## src/rtl/mem_bist_initiator.sv

```systemverilog
// mem_bist_initiator
//   Request-side self-test master for a single-port req/ready memory.
//   A start command writes (seed + k) to words (base + k) for k = 0..len-1,
//   with the range wrapping at the top of the address space. It then reads the
//   range back, counts mismatches and reports pass/fail.
//
// Ports
//   clk, reset           clock, synchronous active-high reset
//   start_i              start command (IDLE only)
//   base_addr_i, len_i   test range (len 0 = no-op)
//   seed_i               pattern seed
//   req_*_o, req_*_i     memory request interface
//   busy_o, done_o       test in progress / one-cycle end pulse
//   pass_o, err_count_o, first_fail_addr_o   result of the last test
//
// state    | meaning
// ---------+---------------------------------------------------
// S_IDLE   | waiting for start_i
// S_WR_REQ | write request for word k outstanding
// S_WR_GAP | one idle cycle after a write, advance k
// S_RD_REQ | read request for word k outstanding, compare on accept
// S_RD_GAP | one idle cycle after a read, advance k
// S_DONE   | done_o pulse cycle, results valid
module mem_bist_initiator #(
    parameter int ADDR_W = 10,
    parameter int DATA_W = 32
) (
    input  logic              clk,
    input  logic              reset,
    input  logic              start_i,
    input  logic [ADDR_W-1:0] base_addr_i,
    input  logic [ADDR_W-1:0] len_i,
    input  logic [DATA_W-1:0] seed_i,
    output logic              req_o,
    output logic              req_rnw_o,
    output logic [ADDR_W-1:0] req_addr_o,
    output logic [DATA_W-1:0] req_wdata_o,
    input  logic              req_ready_i,
    input  logic [DATA_W-1:0] req_rdata_i,
    output logic              busy_o,
    output logic              done_o,
    output logic              pass_o,
    output logic [ADDR_W:0]   err_count_o,
    output logic [ADDR_W-1:0] first_fail_addr_o
);

    typedef enum logic [2:0] {
        S_IDLE,
        S_WR_REQ,
        S_WR_GAP,
        S_RD_REQ,
        S_RD_GAP,
        S_DONE
    } state_t;

    state_t            state_q;
    logic [ADDR_W-1:0] k_q;
    logic [ADDR_W-1:0] base_q;
    logic [ADDR_W-1:0] len_q;
    logic [DATA_W-1:0] seed_q;

    logic              req_q;
    logic              rnw_q;
    logic [ADDR_W-1:0] addr_q;
    logic [DATA_W-1:0] wdata_q;
    logic              busy_q;
    logic              done_q;
    logic              pass_q;
    logic [ADDR_W:0]   err_q;
    logic [ADDR_W-1:0] ffa_q;

    logic [ADDR_W-1:0] k_inc_d;
    logic [ADDR_W-1:0] addr_inc_d;
    logic [DATA_W-1:0] data_inc_d;
    logic [ADDR_W:0]   err_inc_d;
    logic              last_word;
    logic              mismatch;

    localparam logic [ADDR_W-1:0] ONE = {{(ADDR_W-1){1'b0}}, 1'b1};

    assign k_inc_d    = k_q + ONE;
    assign addr_inc_d = base_q + k_inc_d;
    assign data_inc_d = seed_q + DATA_W'(k_inc_d);
    assign err_inc_d  = err_q + {{ADDR_W{1'b0}}, 1'b1};
    assign last_word  = (k_q == (len_q - ONE));
    // During reads the write-data register holds the expected pattern word.
    assign mismatch   = (req_rdata_i != wdata_q);

    always_ff @(posedge clk) begin
        if (reset) begin
            state_q <= S_IDLE;
            k_q     <= '0;
            base_q  <= '0;
            len_q   <= '0;
            seed_q  <= '0;
            req_q   <= 1'b0;
            rnw_q   <= 1'b0;
            addr_q  <= '0;
            wdata_q <= '0;
            busy_q  <= 1'b0;
            done_q  <= 1'b0;
            pass_q  <= 1'b0;
            err_q   <= '0;
            ffa_q   <= '0;
        end else begin
            done_q <= 1'b0;
            case (state_q)
                S_IDLE: begin
                    if (start_i) begin
                        base_q <= base_addr_i;
                        len_q  <= len_i;
                        seed_q <= seed_i;
                        k_q    <= '0;
                        err_q  <= '0;
                        pass_q <= 1'b0;
                        ffa_q  <= '0;
                        busy_q <= 1'b1;
                        if (len_i == '0) begin
                            state_q <= S_DONE;
                            done_q  <= 1'b1;
                            pass_q  <= 1'b1;
                        end else begin
                            state_q <= S_WR_REQ;
                            req_q   <= 1'b1;
                            rnw_q   <= 1'b0;
                            addr_q  <= base_addr_i;
                            wdata_q <= seed_i;
                        end
                    end
                end
                S_WR_REQ: begin
                    if (req_ready_i) begin
                        req_q   <= 1'b0;
                        state_q <= S_WR_GAP;
                    end
                end
                S_WR_GAP: begin
                    req_q <= 1'b1;
                    if (last_word) begin
                        k_q     <= '0;
                        state_q <= S_RD_REQ;
                        rnw_q   <= 1'b1;
                        addr_q  <= base_q;
                        wdata_q <= seed_q;
                    end else begin
                        k_q     <= k_inc_d;
                        state_q <= S_WR_REQ;
                        addr_q  <= addr_inc_d;
                        wdata_q <= data_inc_d;
                    end
                end
                S_RD_REQ: begin
                    if (req_ready_i) begin
                        req_q <= 1'b0;
                        if (mismatch) begin
                            err_q <= err_inc_d;
                            if (err_q == '0) begin
                                ffa_q <= addr_q;
                            end
                        end
                        if (last_word) begin
                            state_q <= S_DONE;
                            done_q  <= 1'b1;
                            // Include the final compare, which lands on this edge.
                            pass_q  <= (err_q == '0) && !mismatch;
                        end else begin
                            state_q <= S_RD_GAP;
                        end
                    end
                end
                S_RD_GAP: begin
                    k_q     <= k_inc_d;
                    req_q   <= 1'b1;
                    addr_q  <= addr_inc_d;
                    wdata_q <= data_inc_d;
                    state_q <= S_RD_REQ;
                end
                S_DONE: begin
                    busy_q  <= 1'b0;
                    state_q <= S_IDLE;
                end
                default: begin
                    state_q <= S_IDLE;
                    req_q   <= 1'b0;
                    busy_q  <= 1'b0;
                end
            endcase
        end
    end

    assign req_o             = req_q;
    assign req_rnw_o         = rnw_q;
    assign req_addr_o        = addr_q;
    assign req_wdata_o       = wdata_q;
    assign busy_o            = busy_q;
    assign done_o            = done_q;
    assign pass_o            = pass_q;
    assign err_count_o       = err_q;
    assign first_fail_addr_o = ffa_q;

endmodule

```

## config.mk

```make
export PLATFORM = asap7
export DESIGN_NAME = mem_bist_initiator
export DESIGN_NICKNAME = d
export VERILOG_FILES = /design/src/rtl/mem_bist_initiator.sv
export SDC_FILE = /design/constraint.sdc
export NUM_CORES = 1
export LEC_CHECK = 0
export ABC_CLOCK_PERIOD_IN_PS = 1420
export BUFFER_PORTS_ARGS = -buffer_cell BUFx3_ASAP7_75t_R
export CORE_MARGIN = 2
export CORE_UTILIZATION = 55
export CORNER = WC
export CTS_CLUSTER_SIZE = 24
export DETAILED_ROUTE_END_ITERATION = 12
export PLACE_DENSITY_LB_ADDON = 0.1
export SETUP_SLACK_MARGIN = 50.0
export SLEW_MARGIN = 5
export SYNTH_ARGS = -nofsm -noshare
export SYNTH_HDL_FRONTEND = slang
export SYNTH_SLANG_ARGS = --single-unit
```

## constraint.sdc

```tcl
# times in ps, capacitances in fF
create_clock -name clk -period 1420 [get_ports clk]
set_input_delay 284 -clock clk [delete_from_list [all_inputs] [get_ports clk]]
set_output_delay 284 -clock clk [all_outputs]
set_load 2 [all_outputs]
```

## asap7_excerpts/config.mk

```make
# From asap7/config.mk (excerpt)
# The design's config.mk overrides what is set with ?=.
export DONT_USE_CELLS          = *x1p*_ASAP7* *xp*_ASAP7*
export DONT_USE_CELLS          += SDF* ICG*
export IO_PLACER_H             ?= M4
export IO_PLACER_V             ?= M5
export MIN_ROUTING_LAYER       ?= M2
export MIN_CLK_ROUTING_LAYER   ?= M4
export MAX_ROUTING_LAYER       ?= M7
```

## asap7_excerpts/tech.lef

```lef
# From asap7/lef/asap7_tech_1x_201209.lef (excerpt)
LAYER M1
  TYPE ROUTING ;
  DIRECTION VERTICAL ;
  PITCH 0.036 ;
  WIDTH 0.018 ;
END M1
LAYER M2
  TYPE ROUTING ;
  DIRECTION HORIZONTAL ;
  WIDTH 0.018 ;
  PITCH 0.045 0.036 ;
END M2
LAYER M3
  TYPE ROUTING ;
  DIRECTION VERTICAL ;
  PITCH 0.036 ;
  WIDTH 0.018 ;
END M3
LAYER M4
  TYPE ROUTING ;
  DIRECTION HORIZONTAL ;
  PITCH 0.048 ;
  WIDTH 0.024 ;
END M4
LAYER M5
  TYPE ROUTING ;
  DIRECTION VERTICAL ;
  PITCH 0.048 ;
  WIDTH 0.024 ;
END M5
LAYER M6
  TYPE ROUTING ;
  DIRECTION HORIZONTAL ;
  PITCH 0.064 ;
  WIDTH 0.032 ;
END M6
LAYER M7
  TYPE ROUTING ;
  DIRECTION VERTICAL ;
  PITCH 0.064 ;
  WIDTH 0.032 ;
  TYPE ROUTING ;
  DIRECTION VERTICAL ;
END M7
# From asap7/lef/asap7sc7p5t_28_R_1x_220121a.lef (excerpt)
SITE asap7sc7p5t
  CLASS CORE ;
  SIZE 0.054 BY 0.270 ;
END asap7sc7p5t
```

## asap7_excerpts/setRC.tcl

```tcl
# From asap7/setRC.tcl (excerpt)
# kohm/um and fF/um, for estimates until the routed wires are extracted.
set_layer_rc -layer M2 -resistance 4.62311E-02 -capacitance 1.84542E-01
set_layer_rc -layer M3 -resistance 3.63251E-02 -capacitance 1.53955E-01
set_layer_rc -layer M4 -resistance 2.03083E-02 -capacitance 1.89434E-01
set_layer_rc -layer M5 -resistance 1.93005E-02 -capacitance 1.71593E-01
set_layer_rc -layer M6 -resistance 1.18619E-02 -capacitance 1.76146E-01
set_layer_rc -layer M7 -resistance 1.25311E-02 -capacitance 1.47030E-01
set_wire_rc -signal -resistance 3.23151E-02 -capacitance 1.73323E-01
set_wire_rc -clock -resistance 5.13971E-02 -capacitance 1.44549E-01
```

## asap7_excerpts/cells.lib

```liberty
/* Excerpt of the cell library that the flow read, with its values unchanged. Cells: for some kinds
   of gate, the type with the most total area after synthesis of run 1. It also covers part of the
   worst setup path after synthesis of run 1. Some of that path's arcs have their delay table, in
   full. Of an arc's conditions, only those that set its delay on the path are kept. The other
   tables are samples, cut to their first index points. Units and nominal conditions, the same in
   each file, are given once. Other cells, attributes and tables are omitted. */
/* asap7/lib/NLDM/asap7sc7p5t_INVBUF_RVT_SS_nldm_220122.lib.gz */
library (asap7sc7p5t_INVBUF_RVT_SS_nldm_211120) {
  delay_model : table_lookup;
  capacitive_load_unit (1,ff);
  leakage_power_unit : "1pW";
  time_unit : "1ps";
  voltage_unit : "1V";
  nom_temperature : 100;
  nom_voltage : 0.63;
  operating_conditions (PVT_0P63V_100C) {
    process : 1;
    temperature : 100;
    voltage : 0.63;
  }
  lu_table_template (delay_template_7x7_x1) {
    variable_1 : input_net_transition;
    variable_2 : total_output_net_capacitance;
  }
  cell (BUFx2_ASAP7_75t_R) {
    area : 0.0729;
    leakage_power () {
      value : 1885.9;
    }
    pin (Y) {
      direction : output;
      function : "A";
      timing () {
        related_pin : "A";
        timing_sense : positive_unate;
        timing_type : combinational;
        cell_fall (delay_template_7x7_x1) {
          index_1 ("5, 10, 20, 40, 80, 160, 320");
          index_2 ("1.44, 2.88, 5.76, 11.52, 23.04, 46.08, 92.16");
          values ( \
            "27.6902, 32.3373, 40.2369, 54.6986, 82.7959, 138.678, 250.223", \
            "29.3422, 33.9744, 41.8852, 56.3616, 84.4575, 140.361, 251.908", \
            "32.9584, 37.607, 45.5072, 60.0092, 88.1342, 144.035, 255.588", \
            "39.9892, 44.6455, 52.5143, 66.8659, 94.9252, 150.788, 262.339", \
            "51.0861, 56.051, 64.2226, 78.8034, 106.827, 162.144, 273.686", \
            "65.5947, 71.0918, 79.6918, 94.6481, 122.853, 178.479, 288.892", \
            "84.2326, 90.3932, 99.7744, 115.247, 143.56, 199.475, 310.949" \
          );
        }
      }
    }
    pin (A) {
      direction : input;
      capacitance : 0.5065;
      rise_capacitance : 0.5065;
      fall_capacitance : 0.506375;
    }
  }
}
/* asap7/lib/NLDM/asap7sc7p5t_OA_RVT_SS_nldm_211120.lib.gz */
library (asap7sc7p5t_OA_RVT_SS_nldm_211120) {
  cell (OA211x2_ASAP7_75t_R) {
    area : 0.11664;
    leakage_power () {
      value : 2244.72;
    }
    pin (Y) {
      direction : output;
      function : "(A1 * B * C) + (A2 * B * C)";
    }
    pin (A1) {
      direction : input;
      capacitance : 0.452518;
      rise_capacitance : 0.450054;
      fall_capacitance : 0.452518;
    }
    pin (A2) {
      direction : input;
      capacitance : 0.481403;
      rise_capacitance : 0.481403;
      fall_capacitance : 0.480953;
    }
    pin (B) {
      direction : input;
      capacitance : 0.364942;
      rise_capacitance : 0.364942;
      fall_capacitance : 0.359935;
    }
    pin (C) {
      direction : input;
      capacitance : 0.375156;
      rise_capacitance : 0.375156;
      fall_capacitance : 0.368269;
    }
  }
}
/* asap7/lib/NLDM/asap7sc7p5t_SEQ_RVT_SS_nldm_220123.lib */
library (asap7sc7p5t_SEQ_RVT_SS_nldm_220123) {
  power_lut_template (passive_power_template_7x1) {
    variable_1 : input_transition_time;
  }
  cell (DFFHQNx1_ASAP7_75t_R) {
    area : 0.2916;
    leakage_power () {
      value : 3148.24;
    }
    pin (QN) {
      direction : output;
      function : "IQN";
    }
    pin (CLK) {
      direction : input;
      capacitance : 0.446638;
      rise_capacitance : 0.446567;
      fall_capacitance : 0.446638;
      internal_power () {
        when : "(!D * !QN)";
        fall_power (passive_power_template_7x1) {
          index_1 ("5, 10, 20");
          values ( \
            "0.451302, 0.449199, 0.445102" \
          );
        }
      }
    }
    pin (D) {
      direction : input;
      capacitance : 0.524726;
      rise_capacitance : 0.524726;
      fall_capacitance : 0.518657;
    }
    ff (IQN,IQNN) {
      clocked_on : "CLK";
      next_state : "!D";
    }
  }
}
/* asap7/lib/NLDM/asap7sc7p5t_SIMPLE_RVT_SS_nldm_211120.lib.gz */
library (asap7sc7p5t_SIMPLE_RVT_SS_nldm_211120) {
  lu_table_template (delay_template_7x7_x1) {
    variable_1 : input_net_transition;
    variable_2 : total_output_net_capacitance;
  }
  cell (OR3x1_ASAP7_75t_R) {
    area : 0.08748;
    pin (Y) {
      direction : output;
      function : "(A) + (B) + (C)";
      timing () {
        related_pin : "C";
        timing_sense : positive_unate;
        timing_type : combinational;
        cell_rise (delay_template_7x7_x1) {
          index_1 ("5, 10, 20, 40, 80, 160, 320");
          index_2 ("0.72, 1.44, 2.88, 5.76, 11.52, 23.04, 46.08");
          values ( \
            "20.3787, 25.3569, 34.8384, 53.416, 90.3071, 163.919, 311.033", \
            "22.3247, 27.2784, 36.7692, 55.3506, 92.2447, 165.881, 312.98", \
            "25.8415, 30.7887, 40.28, 58.8839, 95.7981, 169.427, 316.541", \
            "31.9927, 36.9696, 46.4907, 65.1122, 102.049, 175.694, 322.813", \
            "40.4234, 45.4454, 54.9813, 73.7287, 110.695, 184.344, 331.441", \
            "51.9937, 57.2355, 66.8138, 85.4627, 122.404, 196.219, 343.371", \
            "67.084, 72.8118, 82.5984, 101.134, 138.098, 211.882, 359.214" \
          );
        }
      }
    }
    pin (A) {
      direction : input;
      capacitance : 0.549179;
      rise_capacitance : 0.549179;
      fall_capacitance : 0.548439;
    }
    pin (B) {
      direction : input;
      capacitance : 0.510903;
      rise_capacitance : 0.504309;
      fall_capacitance : 0.510903;
    }
    pin (C) {
      direction : input;
      capacitance : 0.511424;
      rise_capacitance : 0.50249;
      fall_capacitance : 0.511424;
    }
  }
  cell (XNOR2x2_ASAP7_75t_R) {
    area : 0.16038;
    leakage_power () {
      value : 3279.96;
    }
    pin (Y) {
      direction : output;
      function : "(A * B) + (!A * !B)";
      timing () {
        related_pin : "B";
        timing_sense : negative_unate;
        timing_type : combinational;
        when : "!A";
        cell_fall (delay_template_7x7_x1) {
          index_1 ("5, 10, 20, 40, 80, 160, 320");
          index_2 ("1.44, 2.88, 5.76, 11.52, 23.04, 46.08, 92.16");
          values ( \
            "51.3078, 56.915, 65.9731, 81.4372, 110.101, 166.17, 277.841", \
            "52.9318, 58.5412, 67.5719, 83.0683, 111.733, 167.797, 279.48", \
            "55.9515, 61.5495, 70.5937, 86.0931, 114.759, 170.833, 282.501", \
            "61.3654, 66.9726, 76.0082, 91.496, 120.165, 176.244, 287.913", \
            "69.093, 74.6678, 83.7015, 99.2027, 127.833, 183.915, 295.574", \
            "80.7825, 86.3606, 95.3609, 110.77, 139.363, 195.42, 307.062", \
            "97.6364, 103.203, 112.251, 127.734, 156.332, 212.305, 323.952" \
          );
        }
      }
    }
    pin (A) {
      direction : input;
      capacitance : 0.902191;
      rise_capacitance : 0.901377;
      fall_capacitance : 0.902191;
    }
    pin (B) {
      direction : input;
      capacitance : 0.858791;
      rise_capacitance : 0.858791;
      fall_capacitance : 0.773648;
    }
  }
}
```

# Word level (Yosys, flattened, before mapping)
# Cells that the tools add are included.
[totals] input_bits=88 register_bits=133 out_inout_bits=68 wordCells=103
[classes] n_reduce_logical=21 muxes=45 n_addsub=5 n_eq_ne=16 bitwise=2
[ops] cell="32-bit 2-to-1 mux" count=3
[ops] cell="32-bit one-hot mux with 3 select lines" count=1
[ops] cell="10-bit 2-to-1 mux" count=8
[ops] cell="10-bit one-hot mux with 3 select lines" count=2
[ops] cell="11-bit 2-to-1 mux" count=3
[ops] cell="32-bit by 10-bit adder with 32-bit output" count=1
[ops] cell="32-bit inequality test" count=1
[ops] cell="11-bit one-hot mux with 2 select lines" count=1
[ops] cell="10-bit one-hot mux with 2 select lines" count=1
[ops] cell="2-bit inequality test, second input constant" count=8
[ops] cell="4-bit AND reduction" count=4
[ops] cell="1-bit 2-to-1 mux" count=15
[ops] cell="3-bit one-hot mux with 5 select lines" count=1
[ops] cell="3-bit 2-to-1 mux" count=4
[ops] cell="11-bit by 1-bit adder with 11-bit output, second input constant" count=1
[ops] cell="11-bit logical NOT" count=1
[ops] cell="10-bit by 1-bit adder with 10-bit output, second input constant" count=1
[ops] cell="10-bit adder" count=1
[ops] cell="10-bit equality test" count=1
[ops] cell="10-bit logical NOT" count=1
[ops] cell="10-bit by 1-bit subtractor with 10-bit output, second input constant" count=1
[ops] cell="1-bit one-hot mux with 2 select lines" count=4
[ops] cell="3-bit by 2-bit equality test with 1-bit output, second input constant" count=2
[ops] cell="3-bit equality test, second input constant" count=2
[ops] cell="15 further kinds" count=21

# Depth between registers and ports, before layout
# Gate-level depths: netlist of run 1.
[depth] word_depth=6 depth_mapped=17 ltp_nobuf=14

# Worst setup path after synthesis of run 1
# OpenSTA, ideal clock, no wires.
[synth_timing] path_kind="input -> register" startpoint="in req_rdata_i[22]" endpoint="reg err_q[0] (netlist: err_count_o[0])" arrival_time_ps=763.7 setup_slack_ps=647.9 n_path_buf=2 path_stages=11 path_cell_list="XNOR2x2 OR4x1 OR5x1 OR4x1 OR5x1 NOR2x1 OR3x1 BUFx2 NAND2x1 OA211x2 BUFx2"
[synth_between] elab_chain_len=3
[synth_rtl] item="start, declared" line_no="39" text="input logic [DATA_W-1:0] req_rdata_i,"
[synth_rtl] item="32-bit inequality test" line_no="87" text="assign mismatch = (req_rdata_i != wdata_q);"
[synth_rtl] item="2-bit inequality test (no line)"
[synth_rtl] item="4-bit AND reduction (no line)"
[synth_rtl] item="end signal, assigned" line_no="156" text="err_q <= err_inc_d;"
[synth_rtl] item="end, declared" line_no="69" text="logic [ADDR_W:0] err_q;"
# No other way between the ends.
# A chain may end at the register's enable or synchronous reset.

# Worst setup path after layout of run 1
[layout_timing] startpoint="reg k_q[0]" endpoint="reg wdata_q[21] (netlist: req_wdata_o[21])"
[layout_between] elab_chain_len=4 word_cells_on_any_way=5 classes_between="add/sub (2); eq/ne (1); mux (2)"
[layout_rtl] item="start, declared" line_no="57" text="logic [ADDR_W-1:0] k_q;"
[layout_rtl] item="start signal, assigned" line_no="146" text="k_q <= k_inc_d;"
[layout_rtl] item="start signal, assigned" line_no="172" text="k_q <= k_inc_d;"
[layout_rtl] item="10-bit by 1-bit adder with 10-bit output" line_no="81" text="assign k_inc_d = k_q + ONE;"
[layout_rtl] item="32-bit by 10-bit adder with 32-bit output" line_no="83" text="assign data_inc_d = seed_q + DATA_W'(k_inc_d);"
[layout_rtl] item="32-bit 2-to-1 mux" line_no="139" text="if (last_word) begin"
[layout_rtl] item="32-bit one-hot mux with 3 select lines (*)" line_no="107" text="case (state_q)"
[layout_rtl] item="end signal, assigned" line_no="127" text="wdata_q <= seed_i;"
[layout_rtl] item="end signal, assigned" line_no="144" text="wdata_q <= seed_q;"
[layout_rtl] item="end signal, assigned" line_no="149" text="wdata_q <= data_inc_d;"
[layout_rtl] item="end, declared" line_no="65" text="logic [DATA_W-1:0] wdata_q;"
# Mark *: on every way between the ends. The rest lies on a longest branch, timed or not.

# Cells and area after synthesis of run 1, for the excerpt's cell types
[synth_cell_usage] lib_cell="DFFHQNx1" count=133 total_area_um2=38.783
[synth_cell_usage] lib_cell="BUFx2" count=156 total_area_um2=11.372
[synth_cell_usage] lib_cell="OA211x2" count=89 total_area_um2=10.381
[synth_cell_usage] lib_cell="XNOR2x2" count=45 total_area_um2=7.217
[synth_cell_usage] lib_cell="OR3x1" count=73 total_area_um2=6.386
[synth_cell_usage] lib_cell="types not in the excerpt (38)" count=735 total_area_um2=70.815
[synth_cell_usage] lib_cell="total" count=1231 total_area_um2=144.954

# Cell delays on the worst setup path before layout of run 1
# OpenSTA, ideal clock, no wires.
[synth_launch] path_kind="input -> register" input_arrival_ps=284.0
[synth_path_arcs] lib_cell="XNOR2x2" pins="B -> Y" edges="rise -> fall" in_slew_ps=0.0 fanout=1 load_cap_fF=0.52 cell_delay_ps=46.1
[synth_path_arcs] lib_cell="OR4x1" pins="D -> Y" edges="fall -> fall" in_slew_ps=14.6 fanout=1 load_cap_fF=0.48 cell_delay_ps=56.6
[synth_path_arcs] lib_cell="OR5x1" pins="A -> Y" edges="fall -> fall" in_slew_ps=19.9 fanout=1 load_cap_fF=0.55 cell_delay_ps=59.1
[synth_path_arcs] lib_cell="OR4x1" pins="A -> Y" edges="fall -> fall" in_slew_ps=24.3 fanout=1 load_cap_fF=0.48 cell_delay_ps=51.3
[synth_path_arcs] lib_cell="OR5x1" pins="A -> Y" edges="fall -> fall" in_slew_ps=19.9 fanout=1 load_cap_fF=0.95 cell_delay_ps=63.1
[synth_path_arcs] lib_cell="NOR2x1" pins="B -> Y" edges="fall -> rise" in_slew_ps=28.8 fanout=3 load_cap_fF=2.04 cell_delay_ps=27.7
[synth_path_arcs] lib_cell="OR3x1" pins="C -> Y" edges="rise -> rise" in_slew_ps=38.7 fanout=2 load_cap_fF=1.01 cell_delay_ps=33.6
[synth_path_arcs] lib_cell="BUFx2" pins="A -> Y" edges="rise -> rise" in_slew_ps=20.3 fanout=10 load_cap_fF=5.50 cell_delay_ps=44.0
[synth_path_arcs] lib_cell="NAND2x1" pins="B -> Y" edges="rise -> fall" in_slew_ps=44.5 fanout=1 load_cap_fF=0.36 cell_delay_ps=15.6
[synth_path_arcs] lib_cell="OA211x2" pins="B -> Y" edges="fall -> fall" in_slew_ps=16.9 fanout=1 load_cap_fF=0.51 cell_delay_ps=52.5
[synth_path_arcs] lib_cell="BUFx2" pins="A -> Y" edges="fall -> fall" in_slew_ps=19.7 fanout=1 load_cap_fF=0.52 cell_delay_ps=29.9
[synth_capture] arrival_time_ps=763.7 required_ps=1411.5 setup_slack_ps=647.9

==> impl_metrics.env, run 1 <==
export IMPL_outcome="completed"
export IMPL_cts_tree="built"
export IMPL_drive_gt1_share_pct=37.2
export IMPL_postRouteAntennaNets=0
export IMPL_dp_hpwl_um=2650
export IMPL_grt_pass1_wl_um=5500
export IMPL_first_iter_violations=354
export IMPL_avgRoutedWirePerCell_um=2.63
export IMPL_ioPinCount=156
export IMPL_setup_viol=0
export IMPL_clock_tree_buffer_depth=2
export IMPL_m2_length_um=1470
export IMPL_ys_ff_latch=133
export IMPL_rows=59
export IMPL_ys_warn_count=1
export IMPL_crit_buf_inv=0
export IMPL_crit_top_cell="OR4x1"
export IMPL_final_setup_tns_ps=0
export IMPL_wl_m4_um=485
export IMPL_ir_drop_uv=748
export IMPL_power_leakage_nw=2010
export IMPL_finalWeightedCongestion=0.586
export IMPL_path_clk_slew_ps=25
export IMPL_syn_num_nets=1322
export IMPL_grt_overflow_total=0
export IMPL_htreeDepth=4
export IMPL_rsz0062_at_grt="no"
export IMPL_synthDistinctLibCells=43
export IMPL_cts_root_buffer="BUFx4"
export IMPL_cp_slowest_cell="DFFHQNx1"
export IMPL_fin_cells=1377
export IMPL_yosys_area_top_type="DFFHQNx1"
export IMPL_worstSetupEndpointType="register"
export IMPL_port_buffers=155
export IMPL_ctsHoldBuffers=0
export IMPL_tightest_slew_ps=252
export IMPL_start_util_pct=56.4
export IMPL_comb_power_share_pct=21.4
export IMPL_min_period_over_period_pct=64.6
export IMPL_p_sw_w=0.0000733
export IMPL_netlist_area_um2=145
export IMPL_hold_violations=0
export IMPL_grt_usage_pct=10.4
export IMPL_numClockSinks=133
export IMPL_avgSynthCellArea_um2=0.118
export IMPL_critical_path_required_ps=1521
export IMPL_postCtsSetupRepairBufs=0
export IMPL_drcViolationCount=0
export IMPL_grt_pass1_vias=9794
export IMPL_die_h_um=20.2
export IMPL_final_common_cell="BUFx3"
export IMPL_vias_per_cell=8.19
export IMPL_crit_chain="OR5x1, OR4x1, XNOR2x1, NOR2x1, OR4x1, AO21x2, NAND2x1, AND5x1, AO211x2, AO32x1"
export IMPL_cp_top_family="simple AND/OR/NAND/NOR gates"
export IMPL_ctsResizeCount=0
export IMPL_die_x_um=20.2
export IMPL_final_max_slew_viol_count=0
export IMPL_firstDrtPassIters=4
export IMPL_layout_common_cells="BUFx3, INVx1, DFFHQNx1, OA211x2, NAND2x1"
export IMPL_cp_start_kind="register"
export IMPL_seqPwrFrac_pct=39.6
export IMPL_synth_top_cells_by_area="DFFHQNx1, BUFx2, OA211x2, XNOR2x2, NAND2x1"
export IMPL_hp_class="reg -> reg"
export IMPL_wl_um=3620
export IMPL_relSlewSlack_pct=21.2
export IMPL_synth_cells=1231
export IMPL_area_growth_pct=7.66
export IMPL_synth_top_cell_area_share_pct=26.8
export IMPL_slowest_delay_ps=161
export IMPL_core_um2=257
export IMPL_via_count=11276
export IMPL_p_sw_share_pct=27.5
export IMPL_clk_latency_ps=126
export IMPL_power_density_nw_per_um2=1710
export IMPL_wl_m3_um=1550
export IMPL_r2r_start="k_q[0]$_SDFFE_PP0P_"
export IMPL_place_inst=1346
export IMPL_min_delay_start="req_addr_o[0]$_SDFFE_PP0P_"
export IMPL_startpoint="k_q[0]$_SDFFE_PP0P_"
export IMPL_numCtsBuffers=17
export IMPL_power_share_clock_pct=39.0
export IMPL_crit_type="reg -> reg"
export IMPL_ys_seq_area_share_pct=26.8
export IMPL_critPathMaxFanout=18
export IMPL_layout_setup_ws_ps=503
export IMPL_antenna_cells=0
export IMPL_die_area_um2=409
export IMPL_whs_ps=89.7
export IMPL_pre_cts_ws_ps=465
export IMPL_internal_power_w=0.000191
export IMPL_fin_nets=1338
export IMPL_clock_skew_ps=8.74
export IMPL_critPathArrivalTime_ps=1018
export IMPL_max_cap_viol_count=0
export IMPL_post_route_min_period_ps=917
export IMPL_grt_max_degree=75
export IMPL_max_freq_ghz=1.09
[cell families after synthesis]
family,share of synthesized area (%)
simple gates,24.0
buf+inv,13.0
xor+xnor,6.21
compound gates,28.9
fa+ha+maj,1.15
flops,26.8
[routing by layer]
layer  global-route usage [%]  part of all wire [%]
M4                       3.58                    13
M6                          0                     0
M7                          0                     0
M3                       18.3                    43
M5                       2.50                   3.0
M2                       26.4                    41
[power groups by stage]
stage | Combinational (W) | Sequential [W] | Clock [W]
3_5_place_dp | 0.0000569 | 0.000108 | 0
5_1_grt | 0.0000598 | 0.000106 | 0.000107
2_1_floorplan | 0.0000509 | 0.000105 | 0
3_3_place_gp | 0.0000566 | 0.000108 | 0
6_report | 0.0000571 | 0.000106 | 0.000104
4_1_cts | 0.0000571 | 0.000106 | 0.000104
[metrics by stage]
step	total power, W	util (%)	instance area, um2
after floorplan	0.000156	-	145
after global placement	0.000165	58.3	150
after detailed placement	0.000165	58.3	150
after CTS	0.000267	60.7	156
after global routing	0.000273	60.7	156
final	0.000267	60.7	156
[worst paths after layout]
check,depth (start not counted),slack (ps),endpoint
worst min-delay path,2,90,first_fail_addr_o[0]$_SDFFE_PP0P_
worst min register to register,2,90,first_fail_addr_o[0]$_SDFFE_PP0P_
worst max register to register,10,503,req_wdata_o[21]$_SDFFE_PP0P_
worst max-delay path,10,503,req_wdata_o[21]$_SDFFE_PP0P_
[synth_stat cells (all sizes together)]
master / number
AO32: 16
OA21: 32
OA31: 2
AO211: 1
AND5: 6
DFFHQN: 133
AOI21: 49
AO21: 69
AND2: 28
FA: 3
AOI22: 2
BUF: 165
OR2: 46
INV: 144
XOR2: 10
AOI221: 8
NAND3: 6
NAND2: 79
AO221: 24
NOR2: 36
AND4: 9
OR3: 74
NOR3: 6
OA222: 3
XNOR2: 46
AO22: 7
OA221: 1
AOI211: 6
OR4: 37
OA22: 3
MAJ: 8
OAI22: 14
OAI21: 20
AND3: 29
OR5: 16
OA211: 89
AO31: 4
[layout make-up]
type	instances	area [um2]
Fill cell	1416	101
Multi-Input combinational cell	789	87.4
Sequential cell	133	38.8
Timing Repair Buffer	162	14.1
Inverter	144	6.33
Clock buffer	25	5.48
Tap cell	118	3.44
Clock inverter	6	0.554
[flip-flops by register name, summed over array words and instances (netlist names)]
name,flops
req_wdata_o,32
len_q,10
done_o,1
base_q,10
k_q,10
seed_q,32
busy_o,1
req_rnw_o,1
first_fail_addr_o,10
pass_o,1
state_q,3
req_addr_o,10
err_count_o,11
req_o,1
[worst min-delay path, delay by kind of cell (launching register included)]
kind / cells / cell delay, ps
DFF: 1 / 75
AOI/OAI and AO/OA: 1 / 14
and+or+nand+nor: 1 / 28
(Power assumes the default switching activity.)
==> run 2, diff against run 1 <==
- ABC_CLOCK_PERIOD_IN_PS: 1420 -> 935
- clock period: 1420 -> 935 ps (I/O delays scaled with it)
==> run 2 against run 1 <==
Against the previous run:
- largest power group unchanged
- worst hold slack lost 1.5 ps
- sequential share of layout area shrank 0.12 points
- setup slack lost 380 ps
==> impl_metrics.env, run 2 (synthesis results as in run 1) <==
export IMPL_place_inst=1358
export IMPL_setup_viol=0
export IMPL_pre_cts_ws_ps=135
export IMPL_max_cap_viol_count=0
export IMPL_start_util_pct=56.4
export IMPL_grt_pass1_wl_um=5550
export IMPL_critPathMaxFanout=13
export IMPL_area_growth_pct=8.19
export IMPL_fin_nets=1350
export IMPL_rows=59
export IMPL_critical_path_required_ps=1039
export IMPL_final_max_slew_viol_count=0
export IMPL_grt_max_degree=75
export IMPL_firstDrtPassIters=4
export IMPL_path_clk_slew_ps=25
export IMPL_drive_gt1_share_pct=37.8
export IMPL_rsz0062_at_grt="no"
export IMPL_antenna_cells=0
export IMPL_power_density_nw_per_um2=2520
export IMPL_ir_drop_uv=1220
export IMPL_tightest_slew_ps=251
export IMPL_ctsResizeCount=0
export IMPL_cts_tree="built"
export IMPL_max_freq_ghz=1.23
export IMPL_ioPinCount=156
export IMPL_crit_type="reg -> reg"
export IMPL_critPathArrivalTime_ps=915
export IMPL_drcViolationCount=0
export IMPL_cts_root_buffer="BUFx4"
export IMPL_numCtsBuffers=17
export IMPL_grt_overflow_total=0
export IMPL_layout_common_cells="BUFx3, INVx1, DFFHQNx1, OA211x2, NAND2x1"
export IMPL_p_total_w=0.000395
export IMPL_outcome="completed"
export IMPL_die_area_um2=409
export IMPL_hold_violations=0
export IMPL_final_setup_tns_ps=0
export IMPL_core_um2=257
export IMPL_numClockSinks=133
export IMPL_avgRoutedWirePerCell_um=2.67
export IMPL_final_util_pct=61.0
export IMPL_finalWeightedCongestion=0.581
export IMPL_cp_start_kind="register"
export IMPL_via_count=11489
export IMPL_wl_um=3710
export IMPL_grt_pass1_vias=9865
export IMPL_first_iter_violations=336
export IMPL_die_x_um=20.2
export IMPL_die_h_um=20.2
export IMPL_postRouteAntennaNets=0
export IMPL_port_buffers=155
export IMPL_postCtsSetupRepairBufs=0
export IMPL_worstSetupEndpointType="register"
export IMPL_dp_hpwl_um=2740
export IMPL_grt_usage_pct=10.5
export IMPL_min_period_over_period_pct=86.8
export IMPL_clk_latency_ps=128
export IMPL_hp_class="reg -> reg"
export IMPL_htreeDepth=4
export IMPL_layout_setup_ws_ps=124
export IMPL_clock_skew_ps=9.58
export IMPL_power_leakage_nw=2020
export IMPL_final_common_cell="BUFx3"
export IMPL_relSlewSlack_pct=21.6
export IMPL_vias_per_cell=8.27
export IMPL_ctsHoldBuffers=0
export IMPL_post_route_min_period_ps=811
export IMPL_clock_tree_buffer_depth=2
export IMPL_fin_cells=1390
-- run 2: worst paths after layout --
kind / cells past startpoint / end / slack (ps) / startpoint
max: 10 / req_wdata_o[21]$_SDFFE_PP0P_ / 124 / k_q[1]$_SDFFE_PP0P_
min: 2 / first_fail_addr_o[7]$_SDFFE_PP0P_ / 88 / req_addr_o[7]$_SDFFE_PP0P_
max reg2reg: 10 / req_wdata_o[21]$_SDFFE_PP0P_ / 124 / k_q[1]$_SDFFE_PP0P_
min reg2reg: 2 / first_fail_addr_o[7]$_SDFFE_PP0P_ / 88 / req_addr_o[7]$_SDFFE_PP0P_
-- run 2: cell type report --
type                    instances  area (um2)
clock inverters                10        1.20
clock buffers                  22        4.64
flip-flops and latches        133        38.8
multi-input cells             789        87.4
well taps                     118        3.44
inverters                     144        6.33
repair buffers                174        15.1
fillers                      1410         100
-- run 2: power breakdown --
part	leakage, nW	switching, W	total (W)	internal (W)
sequential	362	0.0000138	0.000160	0.000146
combinational	1550	0.0000400	0.0000866	0.0000450
clock	113	0.0000613	0.000148	0.0000867
-- run 2: metal layers --
layer | vias to the layer above | track usage [%] | routed length [um]
M2 | 6284 | 26.7 | 1510
M6 | 0 | 0 | 0
M1 | 4310 | - | -
M4 | 86 | 3.77 | 481
M5 | 0 | 2.36 | 99
M3 | 809 | 18.7 | 1610
M7 | - | 0 | 0
-- run 2: critical path, cell delays in order, from the launching register on --
cell,delay [ps]
DFFHQNx1,139
OR5x1,92
OR4x1,83
XNOR2x1,63
BUFx2,66
MAJx2,53
OA21x2,48
NAND2x1,82
AND5x1,83
AO211x2,38
AO32x1,37
-- run 2: stage by stage --
| stage | hold slack [ps] | instance area [um2] |
|---|---|---|
| finish | 88.3 | 157 |
| global route | 91.3 | 157 |
| CTS | 90.3 | 157 |
| detailed placement | 92.9 | 151 |
| global placement | 89.9 | 151 |
| floorplan | 86.1 | 145 |
==> run 3, diff against run 2 <==
- RECOVER_POWER: not set -> 100
==> run 3 against run 2 <==
Against the previous run:
- register-to-register slack barely moved
- largest power group unchanged
- the flow now finishes with violations (slew limit)
- sequential share of layout area rose by 0.19 points
- clock power barely moved
- critical endpoint unchanged
- routed wire length barely moved
- combinational power fell by 1%
- largest cell class unchanged
- count of clock-buffer cells in the layout did not move
- flip-flop and latch count did not move
==> impl_metrics.env, run 3 (synthesis results as in run 1) <==
export IMPL_numClockSinks=133
export IMPL_final_setup_tns_ps=0
export IMPL_wl_um=3710
export IMPL_cts_root_buffer="BUFx4"
export IMPL_comb_power_share_pct=21.8
export IMPL_wl_m3_um=1620
export IMPL_top_layer="M5"
export IMPL_dp_hpwl_um=2740
export IMPL_firstDrtPassIters=4
export IMPL_seqPwrFrac_pct=40.7
export IMPL_first_iter_violations=389
export IMPL_clock_tree_buffer_depth=2
export IMPL_grt_pass1_wl_um=5550
export IMPL_die_x_um=20.2
export IMPL_path_clk_slew_ps=25
export IMPL_max_freq_ghz=1.23
export IMPL_m2_length_um=1510
export IMPL_numCtsBuffers=17
export IMPL_ctsHoldBuffers=0
export IMPL_ctsResizeCount=0
export IMPL_port_buffers=155
export IMPL_final_max_slew_viol_count=138
export IMPL_worstSetupEndpointType="register"
export IMPL_setup_viol=0
export IMPL_ioPinCount=156
export IMPL_drcViolationCount=0
export IMPL_fin_cells=1390
export IMPL_die_area_um2=409
export IMPL_fin_nets=1350
export IMPL_rsz0062_at_grt="no"
export IMPL_rows=59
export IMPL_relSlewSlack_pct=-82.9
export IMPL_via_count=11555
export IMPL_hold_violations=0
export IMPL_htreeDepth=4
export IMPL_start_util_pct=56.4
export IMPL_drive_gt1_share_pct=37.7
export IMPL_vias_per_cell=8.31
export IMPL_cts_tree="built"
export IMPL_layout_common_cells="INVx1, DFFHQNx1, OA211x2, BUFx2, BUFx3"
export IMPL_die_h_um=20.2
export IMPL_grt_overflow_total=0
export IMPL_critical_path_required_ps=1036
export IMPL_max_cap_viol_count=0
export IMPL_p_sw_share_pct=29.2
export IMPL_antenna_cells=0
export IMPL_area_growth_pct=7.34
export IMPL_post_route_min_period_ps=810
export IMPL_p_sw_w=0.000115
export IMPL_hp_class="reg -> reg"
export IMPL_critPathMaxFanout=13
export IMPL_min_period_over_period_pct=86.7
export IMPL_crit_type="reg -> reg"
export IMPL_final_common_cell="INVx1"
export IMPL_clock_skew_ps=9.27
export IMPL_outcome="finished with violations"
export IMPL_grt_usage_pct=10.5
export IMPL_power_leakage_nw=1950
export IMPL_avgRoutedWirePerCell_um=2.67
export IMPL_ir_drop_uv=1220
export IMPL_clk_latency_ps=127
export IMPL_cp_start_kind="register"
export IMPL_critPathArrivalTime_ps=911
export IMPL_postCtsSetupRepairBufs=0
export IMPL_postRouteAntennaNets=0
export IMPL_power_density_nw_per_um2=2530
export IMPL_power_share_clock_pct=37.6
export IMPL_violations="slew limit"
export IMPL_grt_pass1_vias=9865
export IMPL_core_um2=257
export IMPL_internal_power_w=0.000277
export IMPL_grt_max_degree=75
export IMPL_wl_m4_um=480
export IMPL_finalWeightedCongestion=0.581
export IMPL_tightest_slew_ps=585
export IMPL_place_inst=1358
-- run 3: final cells by class --
type	instances	area, um2
flip-flops and latches	133	38.8
fillers	1466	102
multi-input cells	789	87.3
clock buffers	22	4.64
inverters	144	6.30
well taps	118	3.44
repair buffers	174	14.0
clock inverters	10	1.20
-- run 3: layer usage --
metal	up-vias	GRT usage (%)
M1	4310	-
M2	6289	26.7
M3	863	18.7
M4	93	3.77
M5	0	2.36
M6	0	0
M7	-	0
-- run 3: final timing paths --
path | startpoint | slack (ps) | cells past startpoint | endpoint
worst max-delay path | k_q[1]$_SDFFE_PP0P_ | 125 | 10 | req_wdata_o[21]$_SDFFE_PP0P_
worst min register to register | req_addr_o[7]$_SDFFE_PP0P_ | 88 | 2 | first_fail_addr_o[7]$_SDFFE_PP0P_
worst min-delay path | req_addr_o[7]$_SDFFE_PP0P_ | 88 | 2 | first_fail_addr_o[7]$_SDFFE_PP0P_
worst max register to register | k_q[1]$_SDFFE_PP0P_ | 125 | 10 | req_wdata_o[21]$_SDFFE_PP0P_
-- run 3: power groups by stage --
stage | clock, W | sequential [W] | combinational (W)
after floorplan | 0 | 0.000159 | 0.0000766
after global placement | 0 | 0.000164 | 0.0000859
after detailed placement | 0 | 0.000164 | 0.0000864
after CTS | 0.000148 | 0.000160 | 0.0000866
after global routing | 0.000153 | 0.000161 | 0.0000898
final | 0.000148 | 0.000160 | 0.0000857
-- run 3: stage by stage --
| stage | hold WS [ps] | area, um2 | util, % | power (W) | setup WS [ps] |
|---|---|---|---|---|---|
| after floorplan | 86.1 | 145 | - | 0.000235 | 173 |
| after global placement | 89.9 | 151 | 58.7 | 0.000250 | 145 |
| after detailed placement | 92.9 | 151 | 58.7 | 0.000251 | 135 |
| after CTS | 90.3 | 157 | 61.0 | 0.000395 | 132 |
| after global routing | 91.3 | 156 | 60.5 | 0.000404 | 105 |
| final | 88.1 | 156 | 60.5 | 0.000394 | 125 |
-- run 3: critical path: stages, from the launching register on --
cell and delay [ps]:
DFFHQNx1 139, OR5x1 92, OR4x1 83, XNOR2x1 63, BUFx2 66, MAJx2 53
OA21x2 46, NAND2x1 80, AND5x1 83, AO211x2 38, AO32x1 37
